### config.mk
export PLATFORM = asap7
export DESIGN_NAME = axis_bram_writer_flat
export DESIGN_NICKNAME = d
export VERILOG_FILES = /design/src/rtl/axis_bram_pkg.sv /design/src/rtl/axis_bram_writer_if.sv /design/src/rtl/axis_beat_serializer.sv /design/src/rtl/axis_bram_writer.sv /design/src/flat_wrapper.sv
export SDC_FILE = /design/constraint.sdc
export NUM_CORES = 1
export LEC_CHECK = 0
export ABC_AREA = 0
export BUFFER_PORTS_ARGS = -buffer_cell BUFx4_ASAP7_75t_R
export CAP_MARGIN = 20
export CORE_MARGIN = 0.75
export CORE_UTILIZATION = 49
export CORNER = TC
export CTS_BUF_LIST = BUFx8_ASAP7_75t_R BUFx16f_ASAP7_75t_R
export DETAILED_ROUTE_END_ITERATION = 7
export GPL_TIMING_DRIVEN = 0
export PLACE_DENSITY_LB_ADDON = 0.12
export SLEW_MARGIN = 10
export SYNTH_ARGS = -nofsm -noshare
export SYNTH_HDL_FRONTEND = slang
export SYNTH_HIERARCHICAL = 1
export SYNTH_MINIMUM_KEEP_SIZE = 0
export SYNTH_SLANG_ARGS = --single-unit
### constraint.sdc
# times in ps, capacitances in fF
create_clock -name ACC_CLK -period 270 [get_ports ACC_CLK]
set_clock_uncertainty 5 [all_clocks]
set_input_delay 13.5 -clock ACC_CLK [delete_from_list [all_inputs] [get_ports ACC_CLK]]
set_output_delay 13.5 -clock ACC_CLK [all_outputs]
set_load 2 [all_outputs]
### src/rtl/axis_bram_pkg.sv
`default_nettype none
// ============================================================================
//  Module      : axis_bram_pkg (package)
//  Description : Items shared by the AXI-Stream to BRAM writer.
//                - state_t            : writer FSM states (IDLE/RECV/WRITE/DONE)
//                - clogb2()           : ceiling log2, never less than 1
//                - sub_words_per_beat : R = stream width / BRAM word width
//  Revision    : 1.0 - initial release
// ============================================================================
package axis_bram_pkg;

    typedef enum logic [1:0] {
        ST_IDLE  = 2'd0,
        ST_RECV  = 2'd1,
        ST_WRITE = 2'd2,
        ST_DONE  = 2'd3
    } state_t;

    // Bits needed to index 'value' items; a single item still gets one bit
    // so that index registers never collapse to zero width.
    function automatic int clogb2(input int value);
        int result;
        result = 1;
        for (int i = 1; i < 31; i++) begin
            if ((1 << i) < value) begin
                result = i + 1;
            end
        end
        return result;
    endfunction

    // Number of BRAM words carried by one stream beat.
    function automatic int sub_words_per_beat(input int axis_w, input int bram_w);
        return axis_w / bram_w;
    endfunction

endpackage : axis_bram_pkg
`default_nettype wire

### src/rtl/axis_bram_writer_if.sv
`default_nettype none
// ============================================================================
//  Module      : axis_bram_writer_if (interface)
//  Description : Bundles the writer's stream, BRAM, control and depth-FIFO
//                signals.
//                slave  modport : the writer (consumes AXIS, drives BRAM)
//                master modport : the environment around the writer
//                Optional AXIS_TKEEP exists when AXIS_BRAM_WRITER_TKEEP_EN
//                is defined.
//  Revision    : 1.0 - initial release
// ============================================================================
interface axis_bram_writer_if #(
    parameter int AXIS_DATA_WIDTH = 64,
    parameter int BRAM_DATA_WIDTH = 32,
    parameter int BRAM_ADDR_WIDTH = 10
) ();

    // Control
    logic                           CTRL_ALLOW;
    logic                           CTRL_FINISHED;
    // AXI-Stream
    logic [AXIS_DATA_WIDTH-1:0]     AXIS_TDATA;
    logic                           AXIS_TVALID;
    logic                           AXIS_TLAST;
    logic                           AXIS_TREADY;
`ifdef AXIS_BRAM_WRITER_TKEEP_EN
    logic [AXIS_DATA_WIDTH/8-1:0]   AXIS_TKEEP;
`endif
    // BRAM write port
    logic [BRAM_ADDR_WIDTH-1:0]     BRAM_ADDR;
    logic [BRAM_DATA_WIDTH-1:0]     BRAM_DOUT;
    logic [BRAM_DATA_WIDTH/8-1:0]   BRAM_WE;
    logic                           BRAM_EN;
    // Depth FIFO write port
    logic [31:0]                    DATA_DEPTH;
    logic                           DATA_DEPTH_WRITE;
    logic                           DATA_DEPTH_FULL;
    // Status
    logic                           OVERFLOW;

    modport slave (
        input  CTRL_ALLOW,
        input  AXIS_TDATA, AXIS_TVALID, AXIS_TLAST,
`ifdef AXIS_BRAM_WRITER_TKEEP_EN
        input  AXIS_TKEEP,
`endif
        input  DATA_DEPTH_FULL,
        output CTRL_FINISHED, AXIS_TREADY,
        output BRAM_ADDR, BRAM_DOUT, BRAM_WE, BRAM_EN,
        output DATA_DEPTH, DATA_DEPTH_WRITE, OVERFLOW
    );

    modport master (
        output CTRL_ALLOW,
        output AXIS_TDATA, AXIS_TVALID, AXIS_TLAST,
`ifdef AXIS_BRAM_WRITER_TKEEP_EN
        output AXIS_TKEEP,
`endif
        output DATA_DEPTH_FULL,
        input  CTRL_FINISHED, AXIS_TREADY,
        input  BRAM_ADDR, BRAM_DOUT, BRAM_WE, BRAM_EN,
        input  DATA_DEPTH, DATA_DEPTH_WRITE, OVERFLOW
    );

endinterface : axis_bram_writer_if
`default_nettype wire

### src/rtl/axis_beat_serializer.sv
`default_nettype none
// ============================================================================
//  Module      : axis_beat_serializer
//  Description : Holds one accepted stream beat and presents it one BRAM
//                word at a time, least-significant word first.
//                clk, rst      : clock, synchronous active-high reset
//                load          : capture beat_data/beat_keep/beat_last
//                advance       : step to the next sub-word
//                sub_word      : current sub-word
//                sub_be        : byte enables (keep bits) of that sub-word
//                last_sub      : current sub-word is the beat's last one
//                beat_is_last  : latched TLAST of the held beat
//  Revision    : 1.0 - initial release
// ============================================================================
module axis_beat_serializer
    import axis_bram_pkg::*;
#(
    parameter int AXIS_DATA_WIDTH = 64,
    parameter int BRAM_DATA_WIDTH = 32
) (
    input  logic                          clk,
    input  logic                          rst,
    input  logic                          load,
    input  logic                          advance,
    input  logic [AXIS_DATA_WIDTH-1:0]    beat_data,
    input  logic [AXIS_DATA_WIDTH/8-1:0]  beat_keep,
    input  logic                          beat_last,
    output logic [BRAM_DATA_WIDTH-1:0]    sub_word,
    output logic [BRAM_DATA_WIDTH/8-1:0]  sub_be,
    output logic                          last_sub,
    output logic                          beat_is_last
);

    localparam int R     = sub_words_per_beat(AXIS_DATA_WIDTH, BRAM_DATA_WIDTH);
    localparam int IDX_W = clogb2(R);
    localparam int BE_W  = BRAM_DATA_WIDTH / 8;

    logic [AXIS_DATA_WIDTH-1:0]   r_data;
    logic [AXIS_DATA_WIDTH/8-1:0] r_keep;
    logic                         r_last;
    logic [IDX_W-1:0]             r_idx;

    // The beat is shifted down after each sub-word, so the current word is
    // always in the low bits and no wide multiplexer is needed.
    always_ff @(posedge clk) begin
        if (rst) begin
            r_data <= '0;
            r_keep <= '0;
            r_last <= 1'b0;
            r_idx  <= '0;
        end else if (load) begin
            r_data <= beat_data;
            r_keep <= beat_keep;
            r_last <= beat_last;
            r_idx  <= '0;
        end else if (advance && !last_sub) begin
            r_data <= r_data >> BRAM_DATA_WIDTH;
            r_keep <= r_keep >> BE_W;
            r_idx  <= r_idx + 1'b1;
        end
    end

    assign sub_word     = r_data[BRAM_DATA_WIDTH-1:0];
    assign sub_be       = r_keep[BE_W-1:0];
    assign last_sub     = (r_idx == IDX_W'(R - 1));
    assign beat_is_last = r_last;

endmodule : axis_beat_serializer
`default_nettype wire

### src/rtl/axis_bram_writer.sv
`default_nettype none
// ============================================================================
//  Module      : axis_bram_writer
//  Description : Receives an AXI-Stream frame and writes it into a BRAM
//                buffer one BRAM word per cycle, then pushes the number of
//                words written into a depth FIFO.
//                ACC_CLK, ARESET : clock, synchronous active-high reset
//                bus (slave)     : CTRL_ALLOW/CTRL_FINISHED, AXIS_T*,
//                                  BRAM_*, DATA_DEPTH*, OVERFLOW
//                Words beyond BRAM_DATA_DEPTH are dropped, OVERFLOW is set
//                and the stream is drained until TLAST.
//                Define AXIS_BRAM_WRITER_TKEEP_EN to honour AXIS_TKEEP:
//                sub-words with no kept bytes are skipped, and BRAM_WE
//                follows the kept bytes.
//  Revision    : 1.0 - initial release
// ============================================================================
module axis_bram_writer
    import axis_bram_pkg::*;
#(
    parameter int AXIS_DATA_WIDTH = 64,
    parameter int BRAM_DATA_WIDTH = 32,
    parameter int BRAM_ADDR_WIDTH = 10,
    parameter int BRAM_DATA_DEPTH = 1024
) (
    input  logic              ACC_CLK,
    input  logic              ARESET,
    axis_bram_writer_if.slave bus
);

    localparam int BE_W   = BRAM_DATA_WIDTH / 8;
    localparam int KEEP_W = AXIS_DATA_WIDTH / 8;

    state_t                      r_state;
    state_t                      w_state_next;
    logic [31:0]                 r_word_cnt;
    logic                        r_overflow;

    logic [KEEP_W-1:0]           w_beat_keep;
    logic [BRAM_DATA_WIDTH-1:0]  w_sub_word;
    logic [BE_W-1:0]             w_sub_be;
    logic                        w_last_sub;
    logic                        w_beat_last;
    logic                        w_has_bytes;
    logic                        w_room;
    logic                        w_accept;
    logic                        w_write;
    logic                        w_overflow_hit;
    logic                        w_push;

`ifdef AXIS_BRAM_WRITER_TKEEP_EN
    assign w_beat_keep = bus.AXIS_TKEEP;
`else
    assign w_beat_keep = '1;
`endif

    axis_beat_serializer #(
        .AXIS_DATA_WIDTH (AXIS_DATA_WIDTH),
        .BRAM_DATA_WIDTH (BRAM_DATA_WIDTH)
    ) u_serializer (
        .clk          (ACC_CLK),
        .rst          (ARESET),
        .load         (w_accept),
        .advance      (r_state == ST_WRITE),
        .beat_data    (bus.AXIS_TDATA),
        .beat_keep    (w_beat_keep),
        .beat_last    (bus.AXIS_TLAST),
        .sub_word     (w_sub_word),
        .sub_be       (w_sub_be),
        .last_sub     (w_last_sub),
        .beat_is_last (w_beat_last)
    );

    assign w_has_bytes = |w_sub_be;
    assign w_room      = (r_word_cnt < 32'(BRAM_DATA_DEPTH));

    always_comb begin
        w_state_next   = r_state;
        w_accept       = 1'b0;
        w_write        = 1'b0;
        w_overflow_hit = 1'b0;
        w_push         = 1'b0;
        case (r_state)
            ST_IDLE: begin
                if (bus.CTRL_ALLOW) begin
                    w_state_next = ST_RECV;
                end
            end
            ST_RECV: begin
                if (bus.AXIS_TVALID) begin
                    w_accept     = 1'b1;
                    w_state_next = ST_WRITE;
                end
            end
            ST_WRITE: begin
                // A sub-word with data but no room marks overflow; the beat
                // still takes its cycle so the stream keeps draining.
                w_write        = w_has_bytes && w_room;
                w_overflow_hit = w_has_bytes && !w_room;
                if (w_last_sub) begin
                    w_state_next = w_beat_last ? ST_DONE : ST_RECV;
                end
            end
            ST_DONE: begin
                if (!bus.DATA_DEPTH_FULL) begin
                    w_push       = 1'b1;
                    w_state_next = ST_IDLE;
                end
            end
            default: begin
                w_state_next = ST_IDLE;
            end
        endcase
    end

    always_ff @(posedge ACC_CLK) begin
        if (ARESET) begin
            r_state    <= ST_IDLE;
            r_word_cnt <= '0;
            r_overflow <= 1'b0;
        end else begin
            r_state <= w_state_next;
            if (r_state == ST_IDLE && bus.CTRL_ALLOW) begin
                r_overflow <= 1'b0;
                r_word_cnt <= '0;
            end
            if (w_write) begin
                r_word_cnt <= r_word_cnt + 32'd1;
            end
            if (w_overflow_hit) begin
                r_overflow <= 1'b1;
            end
            if (w_push) begin
                r_word_cnt <= '0;
            end
        end
    end

    assign bus.AXIS_TREADY      = (r_state == ST_RECV);
    assign bus.BRAM_EN          = w_write;
    assign bus.BRAM_WE          = w_write ? w_sub_be : '0;
    assign bus.BRAM_ADDR        = w_write ? r_word_cnt[BRAM_ADDR_WIDTH-1:0] : '0;
    assign bus.BRAM_DOUT        = w_write ? w_sub_word : '0;
    assign bus.DATA_DEPTH       = (r_state == ST_DONE) ? r_word_cnt : '0;
    assign bus.DATA_DEPTH_WRITE = w_push;
    assign bus.CTRL_FINISHED    = w_push;
    assign bus.OVERFLOW         = r_overflow;

endmodule : axis_bram_writer
`default_nettype wire
### src/flat_wrapper.sv
// flat-port wrapper written by rule: the top's interface ports become plain ports
module axis_bram_writer_flat import axis_bram_pkg::*;
#(
    parameter int AXIS_DATA_WIDTH = 64,
    parameter int BRAM_DATA_WIDTH = 32,
    parameter int BRAM_ADDR_WIDTH = 10,
    parameter int BRAM_DATA_DEPTH = 1024
)
  (ACC_CLK, ARESET, bus_CTRL_ALLOW, bus_AXIS_TDATA, bus_AXIS_TVALID, bus_AXIS_TLAST, bus_DATA_DEPTH_FULL, bus_CTRL_FINISHED, bus_AXIS_TREADY, bus_BRAM_ADDR, bus_BRAM_DOUT, bus_BRAM_WE, bus_BRAM_EN, bus_DATA_DEPTH, bus_DATA_DEPTH_WRITE, bus_OVERFLOW);
  axis_bram_writer_if #(.AXIS_DATA_WIDTH(AXIS_DATA_WIDTH), .BRAM_DATA_WIDTH(BRAM_DATA_WIDTH), .BRAM_ADDR_WIDTH(BRAM_ADDR_WIDTH)) bus_i ();
  input  logic ACC_CLK;
  input  logic ARESET;
  input wire logic [$bits(bus_i.CTRL_ALLOW)-1:0] bus_CTRL_ALLOW;
  input wire logic [$bits(bus_i.AXIS_TDATA)-1:0] bus_AXIS_TDATA;
  input wire logic [$bits(bus_i.AXIS_TVALID)-1:0] bus_AXIS_TVALID;
  input wire logic [$bits(bus_i.AXIS_TLAST)-1:0] bus_AXIS_TLAST;
  input wire logic [$bits(bus_i.DATA_DEPTH_FULL)-1:0] bus_DATA_DEPTH_FULL;
  output wire logic [$bits(bus_i.CTRL_FINISHED)-1:0] bus_CTRL_FINISHED;
  output wire logic [$bits(bus_i.AXIS_TREADY)-1:0] bus_AXIS_TREADY;
  output wire logic [$bits(bus_i.BRAM_ADDR)-1:0] bus_BRAM_ADDR;
  output wire logic [$bits(bus_i.BRAM_DOUT)-1:0] bus_BRAM_DOUT;
  output wire logic [$bits(bus_i.BRAM_WE)-1:0] bus_BRAM_WE;
  output wire logic [$bits(bus_i.BRAM_EN)-1:0] bus_BRAM_EN;
  output wire logic [$bits(bus_i.DATA_DEPTH)-1:0] bus_DATA_DEPTH;
  output wire logic [$bits(bus_i.DATA_DEPTH_WRITE)-1:0] bus_DATA_DEPTH_WRITE;
  output wire logic [$bits(bus_i.OVERFLOW)-1:0] bus_OVERFLOW;
  assign bus_i.CTRL_ALLOW = bus_CTRL_ALLOW;
  assign bus_i.AXIS_TDATA = bus_AXIS_TDATA;
  assign bus_i.AXIS_TVALID = bus_AXIS_TVALID;
  assign bus_i.AXIS_TLAST = bus_AXIS_TLAST;
  assign bus_i.DATA_DEPTH_FULL = bus_DATA_DEPTH_FULL;
  assign bus_CTRL_FINISHED = bus_i.CTRL_FINISHED;
  assign bus_AXIS_TREADY = bus_i.AXIS_TREADY;
  assign bus_BRAM_ADDR = bus_i.BRAM_ADDR;
  assign bus_BRAM_DOUT = bus_i.BRAM_DOUT;
  assign bus_BRAM_WE = bus_i.BRAM_WE;
  assign bus_BRAM_EN = bus_i.BRAM_EN;
  assign bus_DATA_DEPTH = bus_i.DATA_DEPTH;
  assign bus_DATA_DEPTH_WRITE = bus_i.DATA_DEPTH_WRITE;
  assign bus_OVERFLOW = bus_i.OVERFLOW;
  axis_bram_writer #(.AXIS_DATA_WIDTH(AXIS_DATA_WIDTH), .BRAM_DATA_WIDTH(BRAM_DATA_WIDTH), .BRAM_ADDR_WIDTH(BRAM_ADDR_WIDTH), .BRAM_DATA_DEPTH(BRAM_DATA_DEPTH)) u_core (.ACC_CLK(ACC_CLK), .ARESET(ARESET), .bus(bus_i));
endmodule
=== Word-level counts from Yosys, hierarchy flattened ===
Index checks and enable logic that the tools add are counted.

* Register bits: 109
* Output and inout port bits: 83
* Logic and storage cells: 55
* Input bits: 70

* Equal/unequal tests: 7
* Reductions and logical operators: 14
* Magnitude comparators: 1
* Multiplexer cells: 24
* Add/sub/neg operators: 2

{| class="wikitable"
|+ Operators by type and width
! cell !! count
|-
| two-way mux 32 bit || 4
|-
| two-way mux 64 bit || 2
|-
| adder 32 x 1 -> 32 bit, second input constant || 1
|-
| less-than comparator 32 x 11 -> 1 bit, second input constant || 1
|-
| two-way mux 8 bit || 2
|-
| two-way mux 10 bit || 1
|-
| two-way mux 2 bit || 5
|-
| two-way mux 1 bit || 8
|-
| case mux 2 bit (4 select lines) || 1
|-
| inequality test 2 bit, second input constant || 3
|-
| nonzero test 2 bit || 3
|-
| == test 2 bit, second input constant || 2
|-
| logical AND 1 bit || 4
|-
| two-way mux 4 bit || 1
|-
| AND reduction 4 bit || 1
|-
| OR reduction 2 bit || 2
|-
| OR reduction 4 bit || 1
|-
| == test 2 x 1 -> 1 bit, second input constant || 1
|-
| zero test 1 bit || 2
|-
| zero test 2 bit || 1
|-
| inequality test 2 x 1 -> 1 bit, second input constant || 1
|-
| adder 1 bit, second input constant || 1
|}

=== Longest topological paths before layout ===
Gate-level depths: netlist (run 1).

* Depth after elaboration: 5
* Gate-level depth with buffers: 9
* Gate-level depth less buffers: 8

=== Cells and area by module ===
The synthesis (run 1) kept the hierarchy.

{| class="wikitable"
|+ Modules (own cells, without submodules)
! module !! instances !! sequential area each (um2) !! cells each !! area each (um2)
|-
| axis_beat_serializer || 1 || 21.578 || 445 || 57.460
|-
| axis_bram_writer || 1 || 4.082 || 185 || 18.939
|}

=== Worst setup path after synthesis (run 1) ===
No wires, ideal clock.

* Path type: flip-flop to flip-flop
* Start: register u_core.u_serializer.r_keep[3]
* End: register u_core.r_word_cnt[9]
* Buffers on the path: 1
* Setup time: 21.3 ps
* Data required time: 243.7 ps
* Arrival time: 261.0 ps
* Period minus slack after synthesis: 287.3 ps
* Slack: -17.3 ps
* Stages on the path, launching flop included: 10
* Cell sequence: DFFHQNx1 -> INVx1 -> BUFx2 -> OR4x1 -> AND3x2 -> NAND2x2 -> INVx6 -> AND5x1 -> OR3x1 -> AOI21x1

* Cells in the longest elaborated chain, start to end: 4

{| class="wikitable"
|+ Ends and longest elaborated chain
! what !! RTL line !! RTL
|-
| from (decl) || axis_beat_serializer.sv:39 || <nowiki>logic [AXIS_DATA_WIDTH/8-1:0] r_keep;</nowiki>
|-
| from (signal assigned) || axis_beat_serializer.sv:53 || <nowiki>r_keep <= beat_keep;</nowiki>
|-
| from (signal assigned) || axis_beat_serializer.sv:58 || <nowiki>r_keep <= r_keep >> BE_W;</nowiki>
|-
| OR reduction 4 bit (*) || axis_bram_writer.sv:73 || <nowiki>assign w_has_bytes = |w_sub_be;</nowiki>
|-
| logical AND 1 bit (*) || axis_bram_writer.sv:97 || <nowiki>w_write = w_has_bytes && w_room;</nowiki>
|-
| two-way mux 1 bit (*) || axis_bram_writer.sv:82 || <nowiki>case (r_state)</nowiki>
|-
| two-way mux 32 bit / nonzero test 2 bit (equally long branches) || -- ||
|-
| to (signal assigned) || axis_bram_writer.sv:127 || <nowiki>r_word_cnt <= r_word_cnt + 32'd1;</nowiki>
|-
| to (decl) || axis_bram_writer.sv:35 || <nowiki>logic [31:0] r_word_cnt;</nowiki>
|}

Mark *: on every way between the ends. The rest lies on a longest branch, timed or not.
A chain may end at the register's enable or synchronous reset.

=== Final worst setup path (run 1) ===
* Start: register u_core.u_serializer.r_keep[0]
* End: output port bus_BRAM_DOUT[31]

* Cells in the longest elaborated chain, start to end: 4

{| class="wikitable"
|+ Ends and longest elaborated chain
! what !! RTL line !! RTL
|-
| OR reduction 4 bit || axis_bram_writer.sv:73 ||
|-
| logical AND 1 bit || axis_bram_writer.sv:97 ||
|-
| two-way mux 1 bit || axis_bram_writer.sv:82 ||
|-
| two-way mux 32 bit || axis_bram_writer.sv:142 || <nowiki>assign bus.BRAM_DOUT = w_write ? w_sub_word : '0;</nowiki>
|-
| to (decl) || flat_wrapper.sv:21 || <nowiki>output wire logic [$bits(bus_i.BRAM_DOUT)-1:0] bus_BRAM_DOUT;</nowiki>
|}

Every way passes these cells.

==> out/results.ini, run 1 <==
[global_routing]
overflow=0
grt_pass1_wl_um=2642
track_usage=0.1035
grt_max_degree=14
grt_pass1_vias=5957

[setup_path]
end_kind=primary output
crit_path_max_fanout=5
crit_type=reg -> out
worstPathCellList=INVx2 > OR4x1 > AND3x4 > NAND2x2 > INVx6 > BUFx12f > BUFx12f > AND2x4 > BUFx6f
slowest_delay_ps=59
arrival_ps=310
timing.critical_path.from=u_core/u_serializer/r_keep[0]
rrSetupSlack_ps=-39
r2r_end=u_core/r_word_cnt[9]
endpoint=bus_BRAM_DOUT[31]
ff2ff_path_depth=10
cp_common_cell=BUFx12f
required_ps=252
crit_slowest_cell=DFFHQNx1
worstSetupStartpointType=flop
r2r-start=u_core/u_serializer/r_keep[0]

[final_layout]
utilization=0.7077
fillerInstances=818
final_layout_size_suffix_gt1_frac=0.5454
design_area_sq_um=109.6
n_antenna_cell=0
fin_nets=947
syn_to_final_growth_pct=43.51
final_cell_count_no_fill=974

[route]
antenna_left=0
avgRoutedWirePerCell_um=1.670
m4_length_um=127
initialDrtViolationCount=110
wl_m2_um=620
vias=6046
drt-vias-per-instance=6.207
drt_wl_total_um=1627
drc=0
top_layer=M5
drt-pass1-iter-count=3
wl_m3_um=815

[place]
place_area_sq_um=93.97
dp_hpwl_um=1175
dp.cells=880
routabilityCongestion=0.5668
portBuffers=131

[timing]
holdWs_ps=1.250
hold_viol=0
rsz0062_at_grt=true
setup_viol=58
setup_ws_ps=-58.71
tightest_slew_ps=64.82
fin_crit_sh=1.217
min_period_ps=328.7
slew_headroom=0.7974
slew_violations=0
fmax_mhz=3042

[power_and_ir_drop]
p_per_area_nw_per_um2=8538
power.total_mw=0.9361
p_leak_nw=134.9
ir_drop_uv=3168

[synthesis]
ys_types=33
synthCells=630
syn_area_sq_um=76.40
syn_area_per_cell_sq_um=0.1213
ys_seq_area_frac=0.3359
yosys_warnings=34
synth-seq-cells=88

[run_status]
violations=setup timing
outcome=finished with violations

[floorplan]
io-pin-count=153
coreArea_sq_um=154.9
initial_core_util=0.4931
dieHeight_um=13.99
dieWidth_um=13.99
rows=46
dieArea_sq_um=195.6

[clocking]
cts_buffer_depth=2
htree_levels=3
cts.clk_slew.worst_paths_ps=18
clock_sinks=88
clock_latency_ps=54
tritoncts=done
numCtsBuffers=9
root_buffer=BUFx8

[job]
cap_violations=0

[min_path]
hp-class=in -> reg

[logic make-up after synthesis]
family,Yosys count,share of synthesized area
flip-flops,88,0.3359
other,2,0.001145
buffers and inverters,160,0.1540
AO/OA/AOI/OAI,134,0.2223
AND/OR/NAND/NOR,246,0.2866
[where the power goes]
| part | switching (mW) | internal (mW) | total [mW] |
|---|---|---|---|
| clock | 0.134 | 0.155 | 0.289 |
| combinational | 0.0963 | 0.121 | 0.217 |
| sequential | 0.0120 | 0.418 | 0.430 |
[layout make-up]
class | instances | area (sq um) | share of cell area
flip-flops and latches | 88 | 25.66 | 0.2340
repair buffers | 213 | 23.12 | 0.2109
multi-input cells | 380 | 42.08 | 0.3838
tie cells | 29 | 1.268 | 0.01157
inverters | 53 | 2.449 | 0.02234
clock inverters | 4 | 0.2333 | 0.002128
plain buffers | 103 | 10.05 | 0.09162
clock buffers | 12 | 2.100 | 0.01915
well taps | 92 | 2.683 | 0.02447
[per-stage QoR]
step	TNS (ps)	setup slack, ps
after floorplan	-686.4	-16.76
after global placement	-2775	-64.69
after detailed placement	-2812	-65.58
after CTS	-2831	-59.23
after global routing	-3370	-68.55
final	-2849	-58.71
[placed cells by master, fill, tap and decap left out, drive strengths merged, types with 5 or more instances in the layout]
master  synthesis  routed
BUF           107     328
DFFHQN         88      88
AND2           83      83
INV            53      57
NAND2          47      47
OA21           45      45
AND3           44      44
AOI21          39      39
OR3            38      38
AOI211         36      36
NOR2           23      23
TIELO           1      21
TIEHI           1       8
AO21            5       5
[what timing repair did]
action / 4_1_cts / 5_1_grt
cloned: 5 / 0
endpoints found under the hold margin: 37 / 7
pin swaps: 3 / 6
gates resized for setup: 162 / 31
setup endpoints to repair: 68 / 121
setup buffers: 12 / 6
hold buffers: 53 / 7
[registers in the layout (all words and copies together), names as in the netlist]
signal / flops
u_core/r_state: 2
u_core/r_word_cnt: 11
u_core/u_serializer/r_data: 64
u_core/u_serializer/last_sub: 1
u_core/bus.OVERFLOW: 1
u_core/u_serializer/beat_is_last: 1
u_core/u_serializer/r_keep: 8
[metal layers]
| layer | up-vias | global-route usage |
|---|---|---|
| M1 | 2469 | - |
| M2 | 3149 | 0.2241 |
| M3 | 333 | 0.2181 |
| M4 | 95 | 0.02688 |
| M5 | 0 | 0.03218 |
| M6 | 0 | 0 |
| M7 | - | 0 |
[critical path, delay by kind of cell, from the launching register on]
kind	cells	cell delay [ps]
buffers and inverters	5	85
AND/OR/NAND/NOR	4	107
flip-flops	1	59
[worst min-delay path by stage]
| stage | from | end | cells past startpoint |
|---|---|---|---|
| CTS | bus_AXIS_TDATA[62] | u_core/u_serializer/r_data[62] | 4 |
| global route | bus_AXIS_TDATA[10] | u_core/u_serializer/r_data[10] | 3 |
| floorplan | ARESET | u_core/bus.OVERFLOW | 1 |
| detailed placement | ARESET | u_core/bus.OVERFLOW | 2 |
| finish | bus_AXIS_TDATA[45] | u_core/u_serializer/r_data[45] | 4 |
| global placement | ARESET | u_core/bus.OVERFLOW | 2 |
[synth_stat cells (all sizes together)]
cell type	n	share of area
OA21	45	0.060
AO22	1	0.0019
AO21	5	0.0057
AND3	44	0.051
OAI21	4	0.0061
AOI21	39	0.060
TIEHI	1	0.00057
AND5	1	0.0015
AOI211	36	0.082
NOR3	1	0.0021
TIELO	1	0.00057
NAND2	47	0.055
BUF	107	0.12
OR2	3	0.0034
OR4	4	0.0053
NOR2	23	0.026
OAI22	1	0.0019
DFFHQN	88	0.34
INV	53	0.032
OR3	38	0.044
AND2	83	0.096
OA211	3	0.0046
AND4	2	0.0027
Power figures use the tool's default switching activity.
==> run 2: changes to the inputs <==
--- a/config.mk
+++ b/config.mk
@@ -9,7 +9,7 @@
 export BUFFER_PORTS_ARGS = -buffer_cell BUFx4_ASAP7_75t_R
 export CAP_MARGIN = 20
 export CORE_MARGIN = 0.75
-export CORE_UTILIZATION = 49
+export CORE_UTILIZATION = 54
 export CORNER = TC
 export CTS_BUF_LIST = BUFx8_ASAP7_75t_R BUFx16f_ASAP7_75t_R
 export DETAILED_ROUTE_END_ITERATION = 7
==> constraint.sdc (replaced) <==
# times in ps, capacitances in fF
create_clock -name ACC_CLK -period 303 [get_ports ACC_CLK]
set_clock_uncertainty 5 [all_clocks]
set_input_delay 15.15 -clock ACC_CLK [delete_from_list [all_inputs] [get_ports ACC_CLK]]
set_output_delay 15.15 -clock ACC_CLK [all_outputs]
set_load 2 [all_outputs]
==> out/results.ini, run 2 (synthesized netlist as in run 1, its figures left out) <==
[run_status]
outcome=finished with violations
violations=setup timing

[final_layout]
design_area_sq_um=106.3  ; -3.0%
final_cell_mix=BUFx2, DFFHQNx1, BUFx4
fillerInstances=664  ; -19%
fin_nets=929  ; -1.9%
regMostFlops=u_core/u_serializer/r_data
n_antenna_cell=0  ; unchanged
top_regs=u_core/u_serializer/r_data x64, u_core/r_word_cnt x11, u_core/u_serializer/r_keep x8
final_layout_size_suffix_gt1_frac=0.5313  ; -0.01410
syn_to_final_growth_pct=39.16
largest_reg_flops=64  ; unchanged
utilization=0.7708  ; +0.06313
layout_commonest_cell=BUFx2

[floorplan]
rows=43  ; -6.5%
dieArea_sq_um=179.4  ; -8.3%
dieWidth_um=13.39  ; -4.2%
dieHeight_um=13.39  ; -4.2%
initial_core_util=0.5539  ; +0.06078
coreArea_sq_um=137.9  ; -11%
io-pin-count=153  ; unchanged

[power_and_ir_drop]
netSwitchingFraction=0.2493  ; -0.009683
ir_drop_uv=3037  ; -4.1%
p_sw_mw=0.2104  ; -13%
p_leak_nw=128.1  ; -5.1%
pwr-share-seq=0.454  ; -0.005
p_comb_frac=0.221  ; -0.011
internal_power_mw=0.6334  ; -8.7%
clockPowerShare=0.325  ; +0.016
p_per_area_nw_per_um2=7938  ; -7.0%

[route]
drc=0  ; unchanged
avgRoutedWirePerCell_um=1.689  ; +1.1%
initialDrtViolationCount=62  ; -44%
drt_wl_total_um=1605  ; -1.4%
drt-pass1-iter-count=4  ; +1
drt-vias-per-instance=6.274  ; +1.1%
antenna_left=0  ; unchanged
vias=5960  ; -1.4%

[clocking]
cts_buffer_depth=2  ; unchanged
numCtsBuffers=9  ; unchanged
root_buffer=BUFx8
clock_latency_ps=54  ; about the same
tritoncts=done
cts.clk_slew.worst_paths_ps=17  ; about the same
htree_levels=3  ; unchanged
clock_sinks=88  ; unchanged

[global_routing]
grt_max_degree=14  ; unchanged
grt_pass1_vias=5816  ; -2.4%
grt_pass1_wl_um=2627  ; -0.57%
track_usage=0.1125  ; +0.009058
overflow=0  ; unchanged

[timing]
min_period_ps=323.6
setup_viol=51  ; -12%
tightest_slew_ps=66.74  ; +1.918 ps
hold_viol=0  ; unchanged
fmax_mhz=3090
slew_violations=0  ; unchanged
slew_headroom=0.7914  ; -0.005995
rsz0062_at_grt=true
fin_crit_sh=1.068
setup_ws_ps=-20.64  ; +38.07 ps

[place]
routabilityCongestion=0.5210  ; -8.1%
dp_hpwl_um=1159  ; -1.4%
place_area_sq_um=93.46  ; -0.54%
portBuffers=131  ; unchanged

[setup_path]
crit_path_max_fanout=7  ; +2
required_ps=283  ; +31 ps
arrival_ps=303  ; -7 ps
crit_type=reg -> out
worstSetupStartpointType=flop
end_kind=primary output

[min_path]
hp-class=in -> reg

[job]
cap_violations=0  ; unchanged

## run 2: cell types whose count changed in the layout (fill, tap and decap cells not counted), moves of 2 or more
cell,delta
BUFx3,+5
NOR2x1,+3
NOR2x2,-3
BUFx6f,-6
BUFx2,-20
AND2x2,+8
AND2x4,-8
BUFx12f,-8
INVx3,-2
BUFx4f,+9
## run 2: through the flow
stage	power, mW	setup slack (ps)	cells	hold slack [ps]	setup TNS, ps
3_5_place_dp	0.5602	-22.90	874	35.21	-845.6
3_3_place_gp	0.5584	-20.44	874	35.62	-764.3
4_1_cts	0.8428	-18.86	944	0.02781	-769.1
5_1_grt	0.8651	-30.91	950	0.05881	-1371
6_report	0.8439	-20.64	950	1.119	-782.9
2_1_floorplan	0.5195	15.70	657	7.314	0
## run 2: repair_timing
action,4_1_cts,5_1_grt
gates cloned,5,0
setup endpoints to repair,44,57
pin swaps,6,7
setup buffers,17,5
hold buffers,37,2
resized for setup,147,7
hold endpoints to repair,36,2
## run 2: layout make-up
class | instances | area (sq um) | share of cell area
multi-input cells | 380 | 41.44 | 0.3897
flip-flops and latches | 88 | 25.66 | 0.2414
repair buffers | 195 | 20.70 | 0.1947
plain buffers | 102 | 9.623 | 0.09051
well taps | 86 | 2.508 | 0.02359
inverters | 53 | 2.435 | 0.02290
clock buffers | 13 | 2.420 | 0.02276
tie cells | 29 | 1.268 | 0.01193
clock inverters | 3 | 0.1458 | 0.001371
repair inverters | 1 | 0.1166 | 0.001097
## run 2: final timing paths
kind                                       from                        endpoint  slack (ps)  cells past startpoint
setup / recovery  u_core/u_serializer/r_keep[2]                bus_BRAM_DOUT[6]         -21                      8
hold / removal               bus_AXIS_TDATA[55]  u_core/u_serializer/r_data[55]           1                      4
setup reg to reg  u_core/u_serializer/r_keep[2]            u_core/r_word_cnt[9]         -20                     11
hold reg to reg            u_core/r_word_cnt[8]            u_core/r_word_cnt[8]          53                      1
## run 2: power groups by stage
stage	logic (mW)	registers (mW)	clock network [mW]
final	0.186	0.383	0.274
after floorplan	0.126	0.394	0
after global placement	0.163	0.395	0
after CTS	0.184	0.384	0.276
after detailed placement	0.165	0.395	0
after global routing	0.195	0.384	0.286
## run 2: metal layers
layer	GRT usage	vias up	wire length, um
M7	0	-	0
M6	0	0	0
M5	0.03614	0	60
M4	0.03156	82	138
M3	0.2289	347	784
M2	0.2509	3098	622
M1	-	2433	-
## run 2: critical path: stages, from the launching register on
cell,delay (ps)
DFFHQNx1,55
INVx1,14
OR4x1,40
AND3x4,29
NAND2x2,21
INVx6,22
BUFx6f,26
AND2x2,21
BUFx4f,18
==> run 3: changes to the inputs <==
==> constraint.sdc (replaced) <==
# times in ps, capacitances in fF
create_clock -name ACC_CLK -period 310 [get_ports ACC_CLK]
set_clock_uncertainty 5 [all_clocks]
set_input_delay 15.5 -clock ACC_CLK [delete_from_list [all_inputs] [get_ports ACC_CLK]]
set_output_delay 15.5 -clock ACC_CLK [all_outputs]
set_load 2 [all_outputs]
==> out/results.ini, run 3 (synthesized netlist as in run 1, its figures left out) <==
[floorplan]
coreArea_sq_um=137.9  ; unchanged
dieArea_sq_um=179.4  ; unchanged
io-pin-count=153  ; unchanged
rows=43  ; unchanged
dieWidth_um=13.39  ; unchanged
dieHeight_um=13.39  ; unchanged
initial_core_util=0.5539  ; unchanged

[timing]
rsz0062_at_grt=true
holdWs_ps=1.558  ; +0.4389 ps
slew_violations=0  ; unchanged
min_period_ps=323.7
slew_headroom=0.8029  ; +0.01151
hold_viol=0  ; unchanged
setup_ws_ps=-13.69  ; +6.945 ps
fmax_mhz=3089
setup_viol=50  ; -2.0%
fin_crit_sh=1.044
tightest_slew_ps=63.06  ; -3.684 ps

[setup_path]
worstSetupStartpointType=flop
crit_family=simple AND/OR/NAND/NOR gates
slowest_delay_ps=55  ; about the same
end_kind=primary output
arrival_ps=303  ; about the same
crit_slowest_cell=DFFHQNx1
rrSetupSlack_ps=-13  ; +7 ps
worstPathCellList=INVx1 > OR4x1 > AND3x4 > NAND2x2 > INVx6 > BUFx6f > AND2x2 > BUFx4f
required_ps=290  ; +7 ps
critPathBufInv=4  ; unchanged
crit_path_max_fanout=7  ; unchanged
crit_type=reg -> out

[power_and_ir_drop]
p_leak_nw=127.4  ; -0.55%
p_per_area_nw_per_um2=7789  ; -1.9%
ir_drop_uv=2973  ; -2.1%

[place]
portBuffers=131  ; unchanged
routabilityCongestion=0.5210  ; unchanged
dp_hpwl_um=1159  ; unchanged
dp.cells=874  ; unchanged

[min_path]
hp-class=in -> reg

[route]
initialDrtViolationCount=60  ; -3.2%
avgRoutedWirePerCell_um=1.700  ; +0.63%
drt-vias-per-instance=6.301  ; +0.43%
vias=5967  ; +0.12%
drt-pass1-iter-count=4  ; unchanged
drt_wl_total_um=1610  ; +0.31%
antenna_left=0  ; unchanged
drc=0  ; unchanged

[global_routing]
overflow=0  ; unchanged
grt_pass1_wl_um=2617  ; -0.38%
track_usage=0.1121  ; -0.0004356
grt_pass1_vias=5796  ; -0.34%
grt_max_degree=14  ; unchanged

[final_layout]
final_layout_size_suffix_gt1_frac=0.5273  ; -0.003956
final_cell_count_no_fill=947  ; -0.32%
final_cell_mix=BUFx2, BUFx4, DFFHQNx1
fin_nets=926  ; -0.32%
top_regs=u_core/u_serializer/r_data x64, u_core/r_word_cnt x11, u_core/u_serializer/r_keep x8
syn_to_final_growth_pct=38.59
n_antenna_cell=0  ; unchanged
largest_reg_flops=64  ; unchanged
layout_commonest_cell=BUFx2
regMostFlops=u_core/u_serializer/r_data

[clocking]
clock_sinks=88  ; unchanged
clock_latency_ps=54  ; about the same
root_buffer=BUFx8
cts.clk_slew.worst_paths_ps=17  ; about the same
htree_levels=3  ; unchanged
numCtsBuffers=9  ; unchanged
tritoncts=done
cts_buffer_depth=2  ; unchanged

[job]
cap_violations=0  ; unchanged

[run_status]
outcome=finished with violations
violations=setup timing

run 3: changes by cell type in the layout (fill, tap and decap cells not counted), sizes merged:
cell | before | now
BUF | 310 | 307
run 3: power breakdown:
group          switching [mW]  total [mW]  leakage, nW  internal (mW)
Clock                   0.114       0.269         3.48          0.155
Sequential             0.0104       0.375         19.5          0.364
Combinational          0.0816       0.181          104         0.0998
run 3: repair_timing:
item                                   4_1_cts  5_1_grt
pin swaps                                    5        7
setup buffers                               15        5
hold buffers                                36        1
gates cloned                                 5        0
endpoints found under the hold margin       36        1
gates resized for setup                    139        6
setup endpoints to repair                   43       56
run 3: final timing paths:
kind | start | end | cells past startpoint
worst max-delay path | u_core/u_serializer/r_keep[2] | bus_BRAM_DOUT[6] | 8
worst min register to register | u_core/r_word_cnt[8] | u_core/r_word_cnt[8] | 1
worst min-delay path | bus_AXIS_TDATA[55] | u_core/u_serializer/r_data[55] | 4
worst max register to register | u_core/u_serializer/r_keep[2] | u_core/r_word_cnt[9] | 11
run 3: routing by layer:
layer	part of all wire	wire [um]	vias to the layer above	GRT usage
M1	-	-	2427	-
M2	0.39	624	3092	0.2505
M3	0.49	788	366	0.2277
M4	0.086	138	82	0.03112
M5	0.036	58	0	0.03614
M6	0	0	0	0
M7	0	0	-	0
run 3: area by class of cell:
| cell class | instances | area, sq um |
|---|---|---|
| clock buffer | 13 | 2.420 |
| buffer | 102 | 9.623 |
| tap | 86 | 2.508 |
| multi-input combinational | 380 | 41.32 |
| timing repair buffer | 192 | 20.38 |
| tie | 29 | 1.268 |
| sequential | 88 | 25.66 |
| inverter | 53 | 2.435 |
| clock inverter | 3 | 0.1458 |
| fill | 663 | 32.05 |
| timing repair inverter | 1 | 0.1166 |
run 3: stage by stage:
step                      setup WS (ps)  power (mW)    util  setup TNS, ps  cell area, sq um
after floorplan                   22.70      0.5077       -              0             77.58
after global placement           -13.79      0.5458  0.6776         -503.7             93.46
after detailed placement         -16.25      0.5476  0.6776         -583.1             93.46
after CTS                        -12.21      0.8231  0.7612         -421.2             105.0
after global routing             -24.24      0.8448  0.7677          -1016             105.9
final                            -13.69      0.8247  0.7677         -436.1             105.9
run 3: tightest hold or removal path, cell delays in order:
cell,delay [ps]
BUFx2,15
BUFx4,24
NAND2x1,10
AOI21x1,10
